$ cat src/rtl/aes_pkg.sv
// Shared definitions for the AES key-expansion datapath: key-size
// encodings, the key-box FSM states and the byte-index type.
package aes_pkg;

  localparam logic [1:0] MODE_128 = 2'b00;
  localparam logic [1:0] MODE_192 = 2'b01;
  localparam logic [1:0] MODE_256 = 2'b10;

  typedef enum logic {
    IDLE = 1'b0,
    SUB  = 1'b1
  } state_t;

  typedef logic [1:0] byte_idx_t;

  // RotWord is skipped only on the AES-256 odd half-steps; AES-192 and the
  // reserved encoding both behave like AES-128 and always rotate.
  function automatic logic rot_needed(input logic [1:0] mode, input logic rd_lsb);
    logic rot_v;
    case (mode)
      MODE_128: rot_v = 1'b1;
      MODE_192: rot_v = 1'b1;
      MODE_256: rot_v = ~rd_lsb;
      default:  rot_v = 1'b1;
    endcase
    return rot_v;
  endfunction

endpackage

$ cat src/rtl/aes_sbox.sv
// Combinational AES forward S-box: multiplicative inverse in GF(2^8)
// (x^254, which maps 0 to 0) followed by the FIPS-197 affine transform.
module aes_sbox (
  input  logic [7:0] din,
  output logic [7:0] dout
);

  // Multiply in GF(2^8) modulo x^8 + x^4 + x^3 + x + 1.
  function automatic logic [7:0] gf_mul(input logic [7:0] a, input logic [7:0] b);
    logic [7:0] p_v;
    logic [7:0] x_v;
    p_v = 8'h00;
    x_v = a;
    for (int i = 0; i < 8; i++) begin
      if (b[i]) p_v = p_v ^ x_v;
      else      p_v = p_v;
      if (x_v[7]) x_v = {x_v[6:0], 1'b0} ^ 8'h1b;
      else        x_v = {x_v[6:0], 1'b0};
    end
    return p_v;
  endfunction

  // Inverse as a^254 through a short square-and-multiply chain.
  function automatic logic [7:0] gf_inv(input logic [7:0] a);
    logic [7:0] x2_v, x3_v, x6_v, x12_v, x15_v, x30_v, x60_v, x120_v, x240_v, x252_v;
    x2_v   = gf_mul(a, a);
    x3_v   = gf_mul(x2_v, a);
    x6_v   = gf_mul(x3_v, x3_v);
    x12_v  = gf_mul(x6_v, x6_v);
    x15_v  = gf_mul(x12_v, x3_v);
    x30_v  = gf_mul(x15_v, x15_v);
    x60_v  = gf_mul(x30_v, x30_v);
    x120_v = gf_mul(x60_v, x60_v);
    x240_v = gf_mul(x120_v, x120_v);
    x252_v = gf_mul(x240_v, x12_v);
    return gf_mul(x252_v, x2_v);
  endfunction

  // Affine step: b ^ rotl1 ^ rotl2 ^ rotl3 ^ rotl4 ^ 0x63.
  function automatic logic [7:0] affine(input logic [7:0] b);
    return b ^ {b[6:0], b[7]} ^ {b[5:0], b[7:6]} ^ {b[4:0], b[7:5]}
             ^ {b[3:0], b[7:4]} ^ 8'h63;
  endfunction

  // Pure lookup, no state.
  always_comb begin
    dout = affine(gf_inv(din));
  end

endmodule

$ cat src/rtl/aes_key_box.sv
// Key-schedule word transformer: SubWord(RotWord(w)) or SubWord(w), using
// one shared S-box serially (one byte per cycle) behind start/valid.
// Rcon is applied downstream in aes_key_xor.
module aes_key_box
  import aes_pkg::*;
(
  input  logic        clk,
  input  logic        rst,
  input  logic        start,
  input  logic [1:0]  mode,
  input  logic [3:0]  RD,
  input  logic [31:0] word_in,
  output logic        busy,
  output logic        valid,
  output logic [31:0] keyBox_out
);

  state_t      state_r, state_s;
  byte_idx_t   idx_r, idx_s;
  logic [31:0] work_r, work_s;
  logic [31:0] res_r, res_s;
  logic [31:0] key_box_r, key_box_s;
  logic        valid_r, valid_s;
  logic        busy_r, busy_s;
  logic        rot_s;
  logic [7:0]  sbox_in_s;
  logic [7:0]  sbox_out_s;
  logic        unused_rd_s;

  // Only the round-index parity matters for the rotate decision.
  assign unused_rd_s = ^RD[3:1];

  // Byte 0 is the most significant byte (FIPS-197 order).
  function automatic logic [7:0] get_byte(input logic [31:0] w, input byte_idx_t i);
    logic [7:0] b_v;
    case (i)
      2'd0:    b_v = w[31:24];
      2'd1:    b_v = w[23:16];
      2'd2:    b_v = w[15:8];
      2'd3:    b_v = w[7:0];
      default: b_v = 8'h00;
    endcase
    return b_v;
  endfunction

  function automatic logic [31:0] put_byte(input logic [31:0] w, input byte_idx_t i,
                                           input logic [7:0] b);
    logic [31:0] r_v;
    r_v = w;
    case (i)
      2'd0:    r_v[31:24] = b;
      2'd1:    r_v[23:16] = b;
      2'd2:    r_v[15:8]  = b;
      2'd3:    r_v[7:0]   = b;
      default: r_v = w;
    endcase
    return r_v;
  endfunction

  aes_sbox u_sbox (
    .din  (sbox_in_s),
    .dout (sbox_out_s)
  );

  // Select the working byte for the shared S-box and compute the rotate flag.
  always_comb begin
    sbox_in_s = get_byte(work_r, idx_r);
    rot_s     = rot_needed(mode, RD[0]);
  end

  // Next-state and datapath updates; keyBox_out only moves on completion.
  always_comb begin
    state_s   = state_r;
    idx_s     = idx_r;
    work_s    = work_r;
    res_s     = res_r;
    key_box_s = key_box_r;
    valid_s   = 1'b0;
    busy_s    = busy_r;
    case (state_r)
      IDLE: begin
        if (start) begin
          work_s  = rot_s ? {word_in[23:0], word_in[31:24]} : word_in;
          idx_s   = 2'd0;
          busy_s  = 1'b1;
          state_s = SUB;
        end else begin
          busy_s  = 1'b0;
        end
      end
      SUB: begin
        res_s = put_byte(res_r, idx_r, sbox_out_s);
        if (idx_r == 2'd3) begin
          key_box_s = res_s;
          valid_s   = 1'b1;
          busy_s    = 1'b0;
          idx_s     = 2'd0;
          state_s   = IDLE;
        end else begin
          idx_s     = idx_r + 2'd1;
        end
      end
      default: begin
        state_s = IDLE;
        idx_s   = 2'd0;
        busy_s  = 1'b0;
      end
    endcase
  end

  // State and datapath registers with synchronous reset.
  always_ff @(posedge clk) begin
    if (rst) begin
      state_r   <= IDLE;
      idx_r     <= 2'd0;
      work_r    <= 32'h0000_0000;
      res_r     <= 32'h0000_0000;
      key_box_r <= 32'h0000_0000;
      valid_r   <= 1'b0;
      busy_r    <= 1'b0;
    end else begin
      state_r   <= state_s;
      idx_r     <= idx_s;
      work_r    <= work_s;
      res_r     <= res_s;
      key_box_r <= key_box_s;
      valid_r   <= valid_s;
      busy_r    <= busy_s;
    end
  end

  assign busy       = busy_r;
  assign valid      = valid_r;
  assign keyBox_out = key_box_r;

endmodule
$ cat config.mk
export PLATFORM = ihp-sg13g2
export DESIGN_NAME = aes_key_box
export DESIGN_NICKNAME = d
export VERILOG_FILES = /design/src/rtl/aes_pkg.sv /design/src/rtl/aes_sbox.sv /design/src/rtl/aes_key_box.sv
export SDC_FILE = /design/constraint.sdc
export NUM_CORES = 1
export LEC_CHECK = 0
export BUFFER_PORTS_ARGS = -buffer_cell sg13g2_buf_2
export CORE_UTILIZATION = 65
export DETAILED_ROUTE_END_ITERATION = 10
export PLACE_DENSITY = 0.91
export SYNTH_ARGS = -nofsm -noshare
export SYNTH_HDL_FRONTEND = slang
export SYNTH_SLANG_ARGS = --single-unit
$ cat constraint.sdc
create_clock -name clk -period 30.7 [get_ports clk]
set_clock_uncertainty 0.05 [all_clocks]
set_input_delay 3.07 -clock clk [delete_from_list [all_inputs] [get_ports clk]]
set_output_delay 3.07 -clock clk [all_outputs]
set_load 0.1 [all_outputs]
After elaboration in Yosys (flattened, before gate mapping):

Index checks and enable logic that the tools add are counted.

* bits in registers: 101
* word-level logic and storage cells: 360
* bits of input ports: 41

* add/subtract/negate cells: 1
* reductions and logical operators: 4
* multiplexer cells: 181
* bitwise operators: 161
* eq/ne operators: 6

Operator list (number)
* $mux 8: 92
* $xor 8x8->8: 81
* $mux 5: 77
* $not 4->4: 78
* $mux 32: 1
* $pmux 8 s4: 1
* $eq 2x2->1 const B: 3
* $mux 1: 5
* $mux 2: 2
* $pmux 1 s2: 2
* $pmux 2 s2: 1
* $reduce_and 2->1: 2
* $add 2x1->2 const B: 1
* $eq 2x1->1 const B: 1
* $logic_not 2->1: 1
* $ne 2x1->1 const B: 1
* $ne 2x2->1 const B: 1
* $not 1->1: 2
* $reduce_or 2->1: 1

Depth between registers and ports, before layout:

Gate-level depths: netlist of the first run.

* word-level depth: 184
* mapped depth: 89
* depth with buffers taken out: 59

By module:

A second synthesis of the first run with hierarchy kept.

* cells, all modules: 2469
* area, all modules: 29265.8 um^2

Modules (own cells, without submodules)
* aes_sbox: area an instance 20803.5 um^2, times used 1, cells each 2002, sequential area each 0.0 um^2
* aes_key_box: area an instance 8462.3 um^2, times used 1, cells each 467, sequential area each 4556.0 um^2

Least setup slack after synthesis of the first run:

No wires, ideal clock.

* kind: reg-to-reg
* start: reg idx_r[0]
* end: reg res_r[16]
* stages on the path, launching flop included: 85
* library setup time: 0.124 ns
* path slack: 20.969 ns
* period minus slack after synthesis: 9.731 ns
* data arrival time: 9.557 ns
* cells stage by stage: dfrbpq_1 > buf_16 > mux4_1 > buf_8 > xor2_1 > buf_4 > a22oi_1 > and4_1 > buf_4 > or4_1 > and4_1 > buf_4 > mux2_1 > buf_8 > a21o_1 > buf_4 > and2_1 > buf_4 > (+49 left out) > and3_2 > or3_1 > buf_2 > nand2_2 > buf_8 > xnor2_1 > xor2_1 > nand2_1 > xnor2_1 > xnor2_1 > xnor2_1 > xnor2_1 > or3_1 > buf_2 > and3_2 > buf_4 > o21ai_1 > a21oi_1

* word-level cells in the longest chain between the ends: 173

RTL lines
* start: declaration: RTL line aes_key_box.sv:19 `byte_idx_t idx_r, idx_s;`
* start signal: assignment: RTL line aes_key_box.sv:123 `idx_r <= idx_s;`
* $eq 2x2->1, or another cell as far along: RTL line aes_key_box.sv:36 `case (i)`
* $pmux 8 s4: RTL line aes_key_box.sv:36
* $mux 8, or another cell as far along: RTL line aes_sbox.sv:15 `if (b[i]) p_v = p_v ^ x_v;`
* $xor 8x8->8 / $mux 5 (equally long branches): RTL line aes_sbox.sv:15, aes_sbox.sv:17
* $mux 8 / $xor 8x8->8 (equally long branches): RTL line aes_sbox.sv:15
* $xor 8x8->8 / $mux 8 (equally long branches): RTL line aes_sbox.sv:15
* $mux 8 / $xor 8x8->8 (equally long branches): RTL line aes_sbox.sv:15
* $xor 8x8->8 / $mux 8 (equally long branches): RTL line aes_sbox.sv:15
* (+156 left out)
* $mux 8 / $xor 8x8->8 (equally long branches): RTL line aes_sbox.sv:15
* $xor 8x8->8 / $mux 8 (equally long branches): RTL line aes_sbox.sv:15
* $mux 8 / $xor 8x8->8 (equally long branches): RTL line aes_sbox.sv:15
* $xor 8x8->8, or another cell as far along (2 in a row): RTL line aes_sbox.sv:41 `return b ^ {b[6:0], b[7]} ^ {b[5:0], b[7:6]} ^ {b[4:0], b[7:5]}`
* $xor 8x8->8 / $mux 8 (equally long branches): RTL line aes_sbox.sv:41, aes_sbox.sv:15
* $xor 8x8->8: RTL line aes_sbox.sv:42 `^ {b[3:0], b[7:4]} ^ 8'h63;`
* $not 4->4 (no line)
* $mux 8 *: RTL line aes_key_box.sv:50 `case (i)`
* end signal: assignment: RTL line aes_key_box.sv:125 `res_r <= res_s;`
* end: declaration: RTL line aes_key_box.sv:21 `logic [31:0] res_r, res_s;`

Mark *: on every way between the ends. The rest lies on a longest branch, timed or not.
A chain may end at the register's enable or synchronous reset.

Worst setup path in the final report of the first run:

* start: reg idx_r[0]
* end: reg res_r[25]

* word-level cells in the longest chain between the ends: 174

RTL lines (RTL line)
* $eq 2x2->1, or another cell as far along: aes_key_box.sv:36
* $pmux 8 s4: aes_key_box.sv:36
* $not 4->4 (no line), or another cell as far along
* $mux 5 / $xor 8x8->8 (equally long branches): aes_sbox.sv:17, aes_sbox.sv:15
* $xor 8x8->8 / $mux 8 (equally long branches): aes_sbox.sv:15
* $mux 8 / $xor 8x8->8 (equally long branches): aes_sbox.sv:15
* $xor 8x8->8 / $mux 8 (equally long branches): aes_sbox.sv:15
* $mux 8 / $xor 8x8->8 (equally long branches): aes_sbox.sv:15
* (+156 left out)
* $xor 8x8->8: aes_sbox.sv:15
* $mux 8: aes_sbox.sv:15
* $xor 8x8->8: aes_sbox.sv:15
* $mux 8: aes_sbox.sv:15
* $xor 8x8->8 (3 in a row): aes_sbox.sv:41
* $xor 8x8->8: aes_sbox.sv:42
* $not 4->4 (no line)
* $mux 8 *: aes_key_box.sv:50

Marks and branches as above.

==> impl_metrics.yaml, run 1 <==
placed_design:
  pre_cts_ws_ns: 16.55
  numPortBuffers: 71
  dp.cells: 2764
  hpwl_um: 59840
  placed_area_um2: 31530
  place_congestion: 0.5941
worst_setup_path:
  slowest_stage: "a221oi_1"
  worst_setup_path_end_kind: "flop"
  critPathLaunchType: "flop"
  worstPathArrival_ns: 14.77
  cp_common_cell: "buf_1"
  max_stage_delay_ns: 0.49
  ff2ff_setup_slack_ns: 16.05
  r2r_end: "res_r[25]"
  rr_worst_depth: 68
  cp_data_required_time_ns: 30.81
  crit_fanout: 8
  critical_path_class: "reg -> reg"
  r2r_start: "idx_r[0]"
final_layout:
  diodes: 0
  fin_nets: 2824
  drive_gt1_share_pct: 5.424
  postLayoutCellArea_um2: 32290
  finalNonFillerCells: 2784
  final_common_cell: "xnor2_1"
  syn_to_final_growth_pct: -1.647
  final_cell_mix: "xnor2_1 (307), nor2_1 (301), nand2_1 (289), buf_1 (230), o21ai_1 (225)"
  fillCellCount: 2562
clock_tree:
  cts_resized: 0
  clockBufferDepth: 2
  clock_latency_ns: 0.30
  cts_setup_buffers: 0
  htree_levels: 4
  cts_tree: "built"
  clock-sinks: 93
  clock-root-buffer: "buf_8"
  cts_buffers: 17
  ctsHoldBuffers: 0
  clk_pin_slew_worst_paths_ns: 0.03
flow_run:
  drv_cap: 0
synthesis:
  syn_area_um2: 32840
  yosysWarnings: 1
  ys_seq_area_share_pct: 13.88
  avgSynthCellArea_um2: 12.08
  synth-seq-cells: 93
  syn_inst: 2719
  synth.distinct_cells: 45
global_route:
  grt_pass1_wl_um: 118600
  antenna_found_initial: 0
  overflow: 0
  grt_max_degree: 17
  grt_pass1_vias: 18420
  gr-usage-all-layers_pct: 14.06
floorplanning:
  core_um2: 49990
  die_height_um: 259.8
  placementRows: 59
  die_x_um: 259.8
  die_area_um2: 67470
  start_util_pct: 65.68
  io_pins: 75
  nWellTaps: 0
detailed_routing:
  ant_nets: 0
  wl_um: 74730
  via_per_inst: 7.166
  dr_total_vias: 19950
  wl_per_cell_um: 26.84
  drt_drc_violations_left: 0
  first_pass_iters: 5
  drt_iter0_markers: 2357
sta:
  period_minus_slack_ns: 14.65
  finalCritPeriodShare_pct: 47.73
  hold_viol_final: 0
  fmax_mhz: 68.25
  drv_slew: 0
  drv_fanout: 1
  worst_slew_pin_slew_ns: 0.6326
  rsz0062_at_grt: "false"
  setup_slack_ns: 16.05
  relSlewSlack_pct: 74.77
  setup_violations: 0
  tns_ns: 0
outcome:
  violations: "max-fanout violations"
  status: "finished with violations"
hold_path:
  min_from: "keyBox_out[28]"
  hold_class: "reg -> reg"
  whs_endpoint: "keyBox_out[28]"
  hold_depth: 2
[flip-flops by register name, indices dropped and copies added (netlist names)]
name        count
res_r          24
keyBox_out     32
work_r         32
idx_r           2
valid           1
state_r         1
busy            1
[cell type report]
type | count | area, µm² | area share, %
multi-input combinational | 2231 | 23710 | 73.43
sequential | 93 | 4556 | 14.11
timing repair buffer | 301 | 2313 | 7.163
clock buffer | 17 | 749.3 | 2.320
tie | 93 | 675.0 | 2.090
inverter | 46 | 272.2 | 0.8427
clock inverter | 3 | 16.33 | 0.05056
[worst max-delay path by stage]
| stage | to | slack (ns) | cells after the start | from |
|---|---|---|---|---|
| 3_3_place_gp | res_r[19] | 17.21 | 68 | idx_r[0] |
| 5_1_grt | res_r[25] | 15.17 | 70 | idx_r[0] |
| 4_1_cts | keyBox_out[2] | 16.44 | 68 | idx_r[0] |
| 6_report | res_r[25] | 16.05 | 68 | idx_r[0] |
| 3_5_place_dp | res_r[11] | 16.55 | 69 | idx_r[0] |
| 2_1_floorplan | res_r[16] | 20.97 | 84 | idx_r[0] |
[logic make-up (layout without fill, tap and decap cells)]
family                 after synthesis  count (layout)  synth area share [%]
AO/OA/AOI/OAI                      604             604                 18.74
AND/OR/NAND/NOR                   1145            1145                 30.52
XOR/XNOR                           383             383                 16.93
buffers and inverters              394             367                 13.89
other                                1              93               0.02210
flip-flops                          93              93                 13.88
multiplexers                        99              99                 6.029
[stage by stage]
step / hold slack, ns / util [%]
6_report: 0.2536 / 64.60
5_1_grt: 0.2706 / 64.60
4_1_cts: 0.2534 / 64.60
3_5_place_dp: 0.2250 / 63.07
3_3_place_gp: 0.2255 / 63.07
2_1_floorplan: 0.2208 / -
[Yosys cell counts (all sizes together)]
library cell | count | area (µm²)
nand2 | 297 | 2185
nor2b | 25 | 230.4
nand3 | 117 | 1061
mux2 | 90 | 1637
xor2 | 76 | 1103
dfrbpq | 93 | 4556
and3 | 24 | 304.8
or4 | 13 | 188.7
nand4 | 29 | 315.7
tiehi | 1 | 7.258
nor2 | 313 | 2315
xnor2 | 307 | 4456
dlygate4sd2 | 2 | 29.03
nand3b | 11 | 139.7
a21oi | 206 | 1923
and4 | 20 | 290.3
o21ai | 225 | 2041
nor4 | 34 | 468.1
a22oi | 60 | 650.9
a221oi | 55 | 798.3
nand2b | 46 | 422.8
mux4 | 9 | 342.9
or2 | 25 | 226.8
or3 | 26 | 330.2
inv | 46 | 272.2
buf | 346 | 4258
a21o | 58 | 738.5
nor3 | 104 | 987.0
and2 | 61 | 553.4
[critical path: cells and delay by family (launching register included)]
kind	cells	cell delay, ns
xor gates and xnor gates	16	3.52
and+or+nand+nor	19	3.39
AOI/OAI and AO/OA	16	3.23
buffers and inverters	11	2.43
muxes	6	1.50
DFF	1	0.39
[routing by layer]
metal / GRT usage [%] / vias up / wire length, µm
Metal5: 0 / - / 391
Metal4: 1.555 / 47 / 9843
Metal3: 20.35 / 1653 / 30950
Metal2: 36.24 / 8926 / 33550
Metal1: - / 9323 / -
Power of run 1 is not shown: default switching activity piles up to over one toggle a cycle in this logic, so the estimate is an artifact.
==> run 2, diff against run 1 <==
--- a/config.mk
+++ b/config.mk
@@ -5,10 +5,11 @@
 export SDC_FILE = /design/constraint.sdc
 export NUM_CORES = 1
 export LEC_CHECK = 0
+export ABC_AREA = 1
 export BUFFER_PORTS_ARGS = -buffer_cell sg13g2_buf_2
-export CORE_UTILIZATION = 65
+export CORE_UTILIZATION = 59
 export DETAILED_ROUTE_END_ITERATION = 10
-export PLACE_DENSITY = 0.91
+export PLACE_DENSITY = 0.88
 export SYNTH_ARGS = -nofsm -noshare
 export SYNTH_HDL_FRONTEND = slang
 export SYNTH_SLANG_ARGS = --single-unit
==> constraint.sdc (replaced) <==
create_clock -name clk -period 12.45 [get_ports clk]
set_clock_uncertainty 0.05 [all_clocks]
set_input_delay 1.245 -clock clk [delete_from_list [all_inputs] [get_ports clk]]
set_output_delay 1.245 -clock clk [all_outputs]
set_load 0.1 [all_outputs]
==> run 2 against run 1 <==
Compared with the run above: the run still ends with max-fanout violations unresolved; non-clock buffer count up 73; synthesized area down 11%; global-route usage down 1.5 points; count of clock-buffer cells in the layout unchanged; via count down 6.0%; critical endpoint is now keyBox_out[30].
==> impl_metrics.yaml, run 2 <==
outcome:
  status: "finished with violations"
  violations: "max-fanout violations"
worst_setup_path:
  cp_num_buf_inv: 20
  crit_cells: 119
  critical_path_class: "reg -> reg"
  critPathLaunchType: "flop"
  critPathTopFamily: "simple AND/OR/NAND/NOR gates"
  worstPathArrival_ns: 12.03
  r2r_end: "keyBox_out[30]"
  slowest_stage: "dfrbpq_2"
  cp_common_cell: "nand2_1"
  crit_fanout: 8
  worst_setup_path_end_kind: "flop"
  r2r_start: "idx_r[1]"
  max_stage_delay_ns: 0.23
  crit_end: "keyBox_out[30]"
  setup.worst_path.start: "idx_r[1]"
  ff2ff_setup_slack_ns: 0.53
  rr_worst_depth: 119
  cp_data_required_time_ns: 12.56
clock_tree:
  htree_levels: 4
  clock-root-buffer: "buf_8"
  clock_latency_ns: 0.29
  clk_pin_slew_worst_paths_ns: 0.03
  ctsHoldBuffers: 0
  cts_buffers: 17
  clockBufferDepth: 2
  clock-sinks: 93
  cts_tree: "built"
global_route:
  grt_pass1_vias: 16700
  overflow: 0
  gr-usage-all-layers_pct: 12.53
  grt_pass1_wl_um: 103000
  antenna_found_initial: 0
  grt_max_degree: 17
synthesis:
  yosys-top-cells-area: "nand2_1 (17%), dfrbpq_1 (16%), xnor2_1 (14%)"
  ys_seq_area_share_pct: 15.52
  synth-seq-cells: 93
  syn_inst: 2657
  synth_top_cell_area_share_pct: 17.20
  synth_commonest_cells: "nand2_1 (696), nand3_1 (318), xnor2_1 (279), nand2_2 (214), nor2_1 (204)"
  yosys_most_used_dff: "dfrbpq_1"
  avgSynthCellArea_um2: 11.05
  synth.distinct_cells: 35
  synth_top_area_cell: "nand2_1"
  syn_area_um2: 29360
  synth_most_common_cell: "nand2_1"
  yosysWarnings: 1
detailed_routing:
  drt_drc_violations_left: 0
  wl_um: 67940
  dr_total_vias: 18760
  ant_nets: 0
  drt_iter0_markers: 1753
  first_pass_iters: 5
  via_per_inst: 6.288
  wl_per_cell_um: 22.78
floorplanning:
  start_util_pct: 60.13
  die_area_um2: 66610
  nWellTaps: 0
  die_x_um: 258.1
  core_um2: 48830
  die_height_um: 258.1
  placementRows: 58
  io_pins: 75
final_layout:
  diodes: 0
  fillCellCount: 2605
  finalNonFillerCells: 2983
  syn_to_final_growth_pct: 7.038
  final_cell_mix: "nand2_1 (675), nand3_1 (318), xnor2_1 (279), buf_1 (254), nand2_2 (235)"
  fin_nets: 3023
  final_core_util_pct: 64.37
  drive_gt1_share_pct: 16.46
  final_common_cell: "nand2_1"
placed_design:
  dp.cells: 2817
  numPortBuffers: 71
  place_congestion: 0.5828
  hpwl_um: 51960
sta:
  period_minus_slack_ns: 11.92
  relSlewSlack_pct: 78.07
  finalCritPeriodShare_pct: 95.75
  drv_fanout: 1
  drv_slew: 0
  fmax_mhz: 83.89
  setup_violations: 0
  worst_slew_pin_slew_ns: 0.5499
  hold_viol_final: 0
hold_path:
  hold_class: "reg -> reg"
flow_run:
  drv_cap: 0
==> run 2: area by class of cell <==
class	instances	area (µm²)	area share (%)
tie cells	93	675.0	2.148
clock buffers	17	749.3	2.384
inverters	217	1310	4.168
clock inverters	3	16.33	0.05196
repair buffers	374	3035	9.658
flip-flops and latches	93	4560	14.51
multi-input cells	2186	21080	67.08
==> run 2: kinds of logic (layout without fill, tap and decap cells) <==
| group | Yosys count | after routing | share of synthesized area, % |
|---|---|---|---|
| flip-flops | 93 | 93 | 15.52 |
| buffers and inverters | 377 | 611 | 13.09 |
| AO/OA/AOI/OAI | 289 | 289 | 10.21 |
| XOR/XNOR | 341 | 341 | 16.86 |
| other | 1 | 93 | 0.02472 |
| AND/OR/NAND/NOR | 1556 | 1556 | 44.29 |
==> run 2: how the worst min path moves through the flow <==
stage                  startpoint            end  slack, ns  cells past startpoint
floorplan              work_r[11]     work_r[11]       0.23                      2
CTS                 keyBox_out[0]  keyBox_out[0]       0.26                      2
finish              keyBox_out[0]  keyBox_out[0]       0.25                      2
global placement    keyBox_out[6]  keyBox_out[6]       0.24                      2
detailed placement  keyBox_out[0]  keyBox_out[0]       0.24                      2
global route        keyBox_out[0]  keyBox_out[0]       0.27                      2
==> run 2: routing by layer <==
layer / GRT usage (%) / routed length, µm / vias to the layer above
Metal1: - / - / 8998
Metal2: 32.09 / 32170 / 8345
Metal3: 18.40 / 27290 / 1388
Metal4: 1.127 / 8283 / 26
Metal5: 0 / 196 / -
==> run 2: worst min-delay path: stages, from the launching register on <==
cell and delay, ns:
dfrbpq_1 0.17, inv_1 0.03, o21ai_1 0.06
==> run 2: metrics by stage <==
stage | hold slack, ns | TNS [ns] | worst slack [ns] | area, µm²
after floorplan | 0.2317 | 0 | 2.811 | 30030
after detailed placement | 0.2384 | -5.148 | -0.2414 | 29280
after global placement | 0.2415 | 0 | 0.3753 | 29280
after CTS | 0.2574 | 0 | 0.02072 | 30180
after global routing | 0.2750 | -14.85 | -0.3571 | 31430
final | 0.2526 | 0 | 0.5292 | 31430
==> run 2: repair_timing <==
action / in CTS / in global routing
pin swaps: 4 / 84
hold endpoints to repair: 0 / 0
setup buffers: 8 / 138
endpoints found under the setup margin: 55 / 56
gates resized for setup: 2 / 66
Power of run 2 is left out for the same reason.
==> run 3, diff against run 2 <==
--- a/config.mk
+++ b/config.mk
@@ -5,9 +5,8 @@
 export SDC_FILE = /design/constraint.sdc
 export NUM_CORES = 1
 export LEC_CHECK = 0
-export ABC_AREA = 1
 export BUFFER_PORTS_ARGS = -buffer_cell sg13g2_buf_2
-export CORE_UTILIZATION = 59
+export CORE_UTILIZATION = 60
 export DETAILED_ROUTE_END_ITERATION = 10
 export PLACE_DENSITY = 0.88
 export SYNTH_ARGS = -nofsm -noshare
==> run 3 against run 2 <==
Compared with the run above: the flow still finishes with violations (max-fanout violations); global-route usage up 0.83 points; first-iteration DRC count is 27% higher; critical path depth is 51 lower; utilization down 2.1 points; register-to-register slack is essentially flat; via count rose by 11%; critical path type unchanged.
==> impl_metrics.yaml, run 3 (synthesis gave the netlist of run 1 again) <==
detailed_routing:
  ant_nets: 0
  drt_iter0_markers: 2233
  first_pass_iters: 5
  dr_total_vias: 20910
  wl_um: 77300
  drt_drc_violations_left: 0
  via_per_inst: 7.145
  wl_per_cell_um: 26.41
global_route:
  antenna_found_initial: 0
  grt_pass1_vias: 18780
  overflow: 0
  grt_pass1_wl_um: 120900
  gr-usage-all-layers_pct: 13.36
  grt_max_degree: 17
final_layout:
  final_common_cell: "buf_1"
  final_cell_mix: "buf_1 (329), xnor2_1 (307), nor2_1 (299), nand2_1 (287), o21ai_1 (225)"
  drive_gt1_share_pct: 7.175
  diodes: 0
  fillCellCount: 2856
  fin_nets: 2967
  syn_to_final_growth_pct: 1.978
  final_core_util_pct: 62.25
  finalNonFillerCells: 2927
worst_setup_path:
  cp_common_cell: "xnor2_1"
  crit_fanout: 8
  critPathLaunchType: "flop"
  critical_path_class: "reg -> reg"
  worst_setup_path_end_kind: "flop"
  cp_data_required_time_ns: 12.57
  slowest_stage: "nand3_1"
  rr_worst_depth: 68
  r2r_end: "res_r[31]"
  worstPathArrival_ns: 12.03
  cp_num_buf_inv: 10
  ff2ff_setup_slack_ns: 0.54
  critPathTopFamily: "simple AND/OR/NAND/NOR gates"
  max_stage_delay_ns: 0.32
  r2r_start: "idx_r[0]"
clock_tree:
  clock-sinks: 93
  clock-root-buffer: "buf_8"
  cts_tree: "built"
  clock_latency_ns: 0.30
  ctsHoldBuffers: 0
  cts_buffers: 17
  clockBufferDepth: 2
  clk_pin_slew_worst_paths_ns: 0.03
  htree_levels: 4
sta:
  worst_slew_pin_slew_ns: 0.4848
  drv_slew: 0
  finalCritPeriodShare_pct: 95.65
  tns_ns: 0
  fmax_mhz: 83.97
  hold_viol_final: 0
  fin_hold_ws_ns: 0.2454
  setup_violations: 0
  period_minus_slack_ns: 11.91
  drv_fanout: 1
  relSlewSlack_pct: 80.66
floorplanning:
  core_um2: 53790
  die_area_um2: 72330
  placementRows: 61
  nWellTaps: 0
  io_pins: 75
  start_util_pct: 61.04
  die_x_um: 268.9
  die_height_um: 268.9
hold_path:
  hold_depth: 2
  min_from: "keyBox_out[1]"
  whs_endpoint: "keyBox_out[1]"
  hold_class: "reg -> reg"
placed_design:
  numPortBuffers: 71
  hpwl_um: 60340
  dp.cells: 2813
  place_congestion: 0.5858
outcome:
  violations: "max-fanout violations"
  status: "finished with violations"
flow_run:
  drv_cap: 0
run 3: worst max-delay path by stage:
| stage | start | end | slack (ns) | cells after the start |
|---|---|---|---|---|
| 2_1_floorplan | idx_r[0] | res_r[16] | 2.72 | 84 |
| 3_3_place_gp | idx_r[0] | res_r[13] | 0.33 | 66 |
| 3_5_place_dp | idx_r[0] | res_r[14] | -0.17 | 68 |
| 4_1_cts | idx_r[0] | keyBox_out[4] | 0.11 | 70 |
| 5_1_grt | idx_r[0] | keyBox_out[7] | -0.15 | 69 |
| 6_report | idx_r[0] | res_r[31] | 0.54 | 68 |
run 3: layer usage:
layer   vias up  routed length, µm  GRT usage [%]  share of wire (%)
Metal1     9617                  -              -                  -
Metal2     9498              34840          34.20                 45
Metal3     1761              32150          19.54                 42
Metal4       37              10060          1.366                 13
Metal5        -                252              0               0.33
run 3: through the flow:
step | worst slack [ns] | cell area, µm²
after CTS | 0.1059 | 32750
final | 0.5415 | 33480
after global placement | 0.3271 | 31910
after global routing | -0.1457 | 33480
after detailed placement | -0.1665 | 31910
after floorplan | 2.719 | 33500
run 3: area by class of cell:
class | instances | area (µm²) | share of cell area, %
clock buffer | 17 | 749.3 | 2.238
sequential | 93 | 4560 | 13.62
inverter | 46 | 272.2 | 0.8128
multi-input combinational | 2231 | 23770 | 70.97
tie | 93 | 675.0 | 2.016
timing repair buffer | 444 | 3447 | 10.30
clock inverter | 3 | 16.33 | 0.04877
run 3: worst min-delay path: cells and delay by family, from the launching register on:
family / cells / cell delay, ns
DFF: 1 / 0.18
and+or+nand+nor: 2 / 0.09
run 3: what timing repair did:
item / CTS / global route
pin swaps: 3 / 41
setup buffers: 10 / 84
resized for setup: 0 / 25
endpoints found under the setup margin: 26 / 32
Power of run 3 is left out for the same reason.
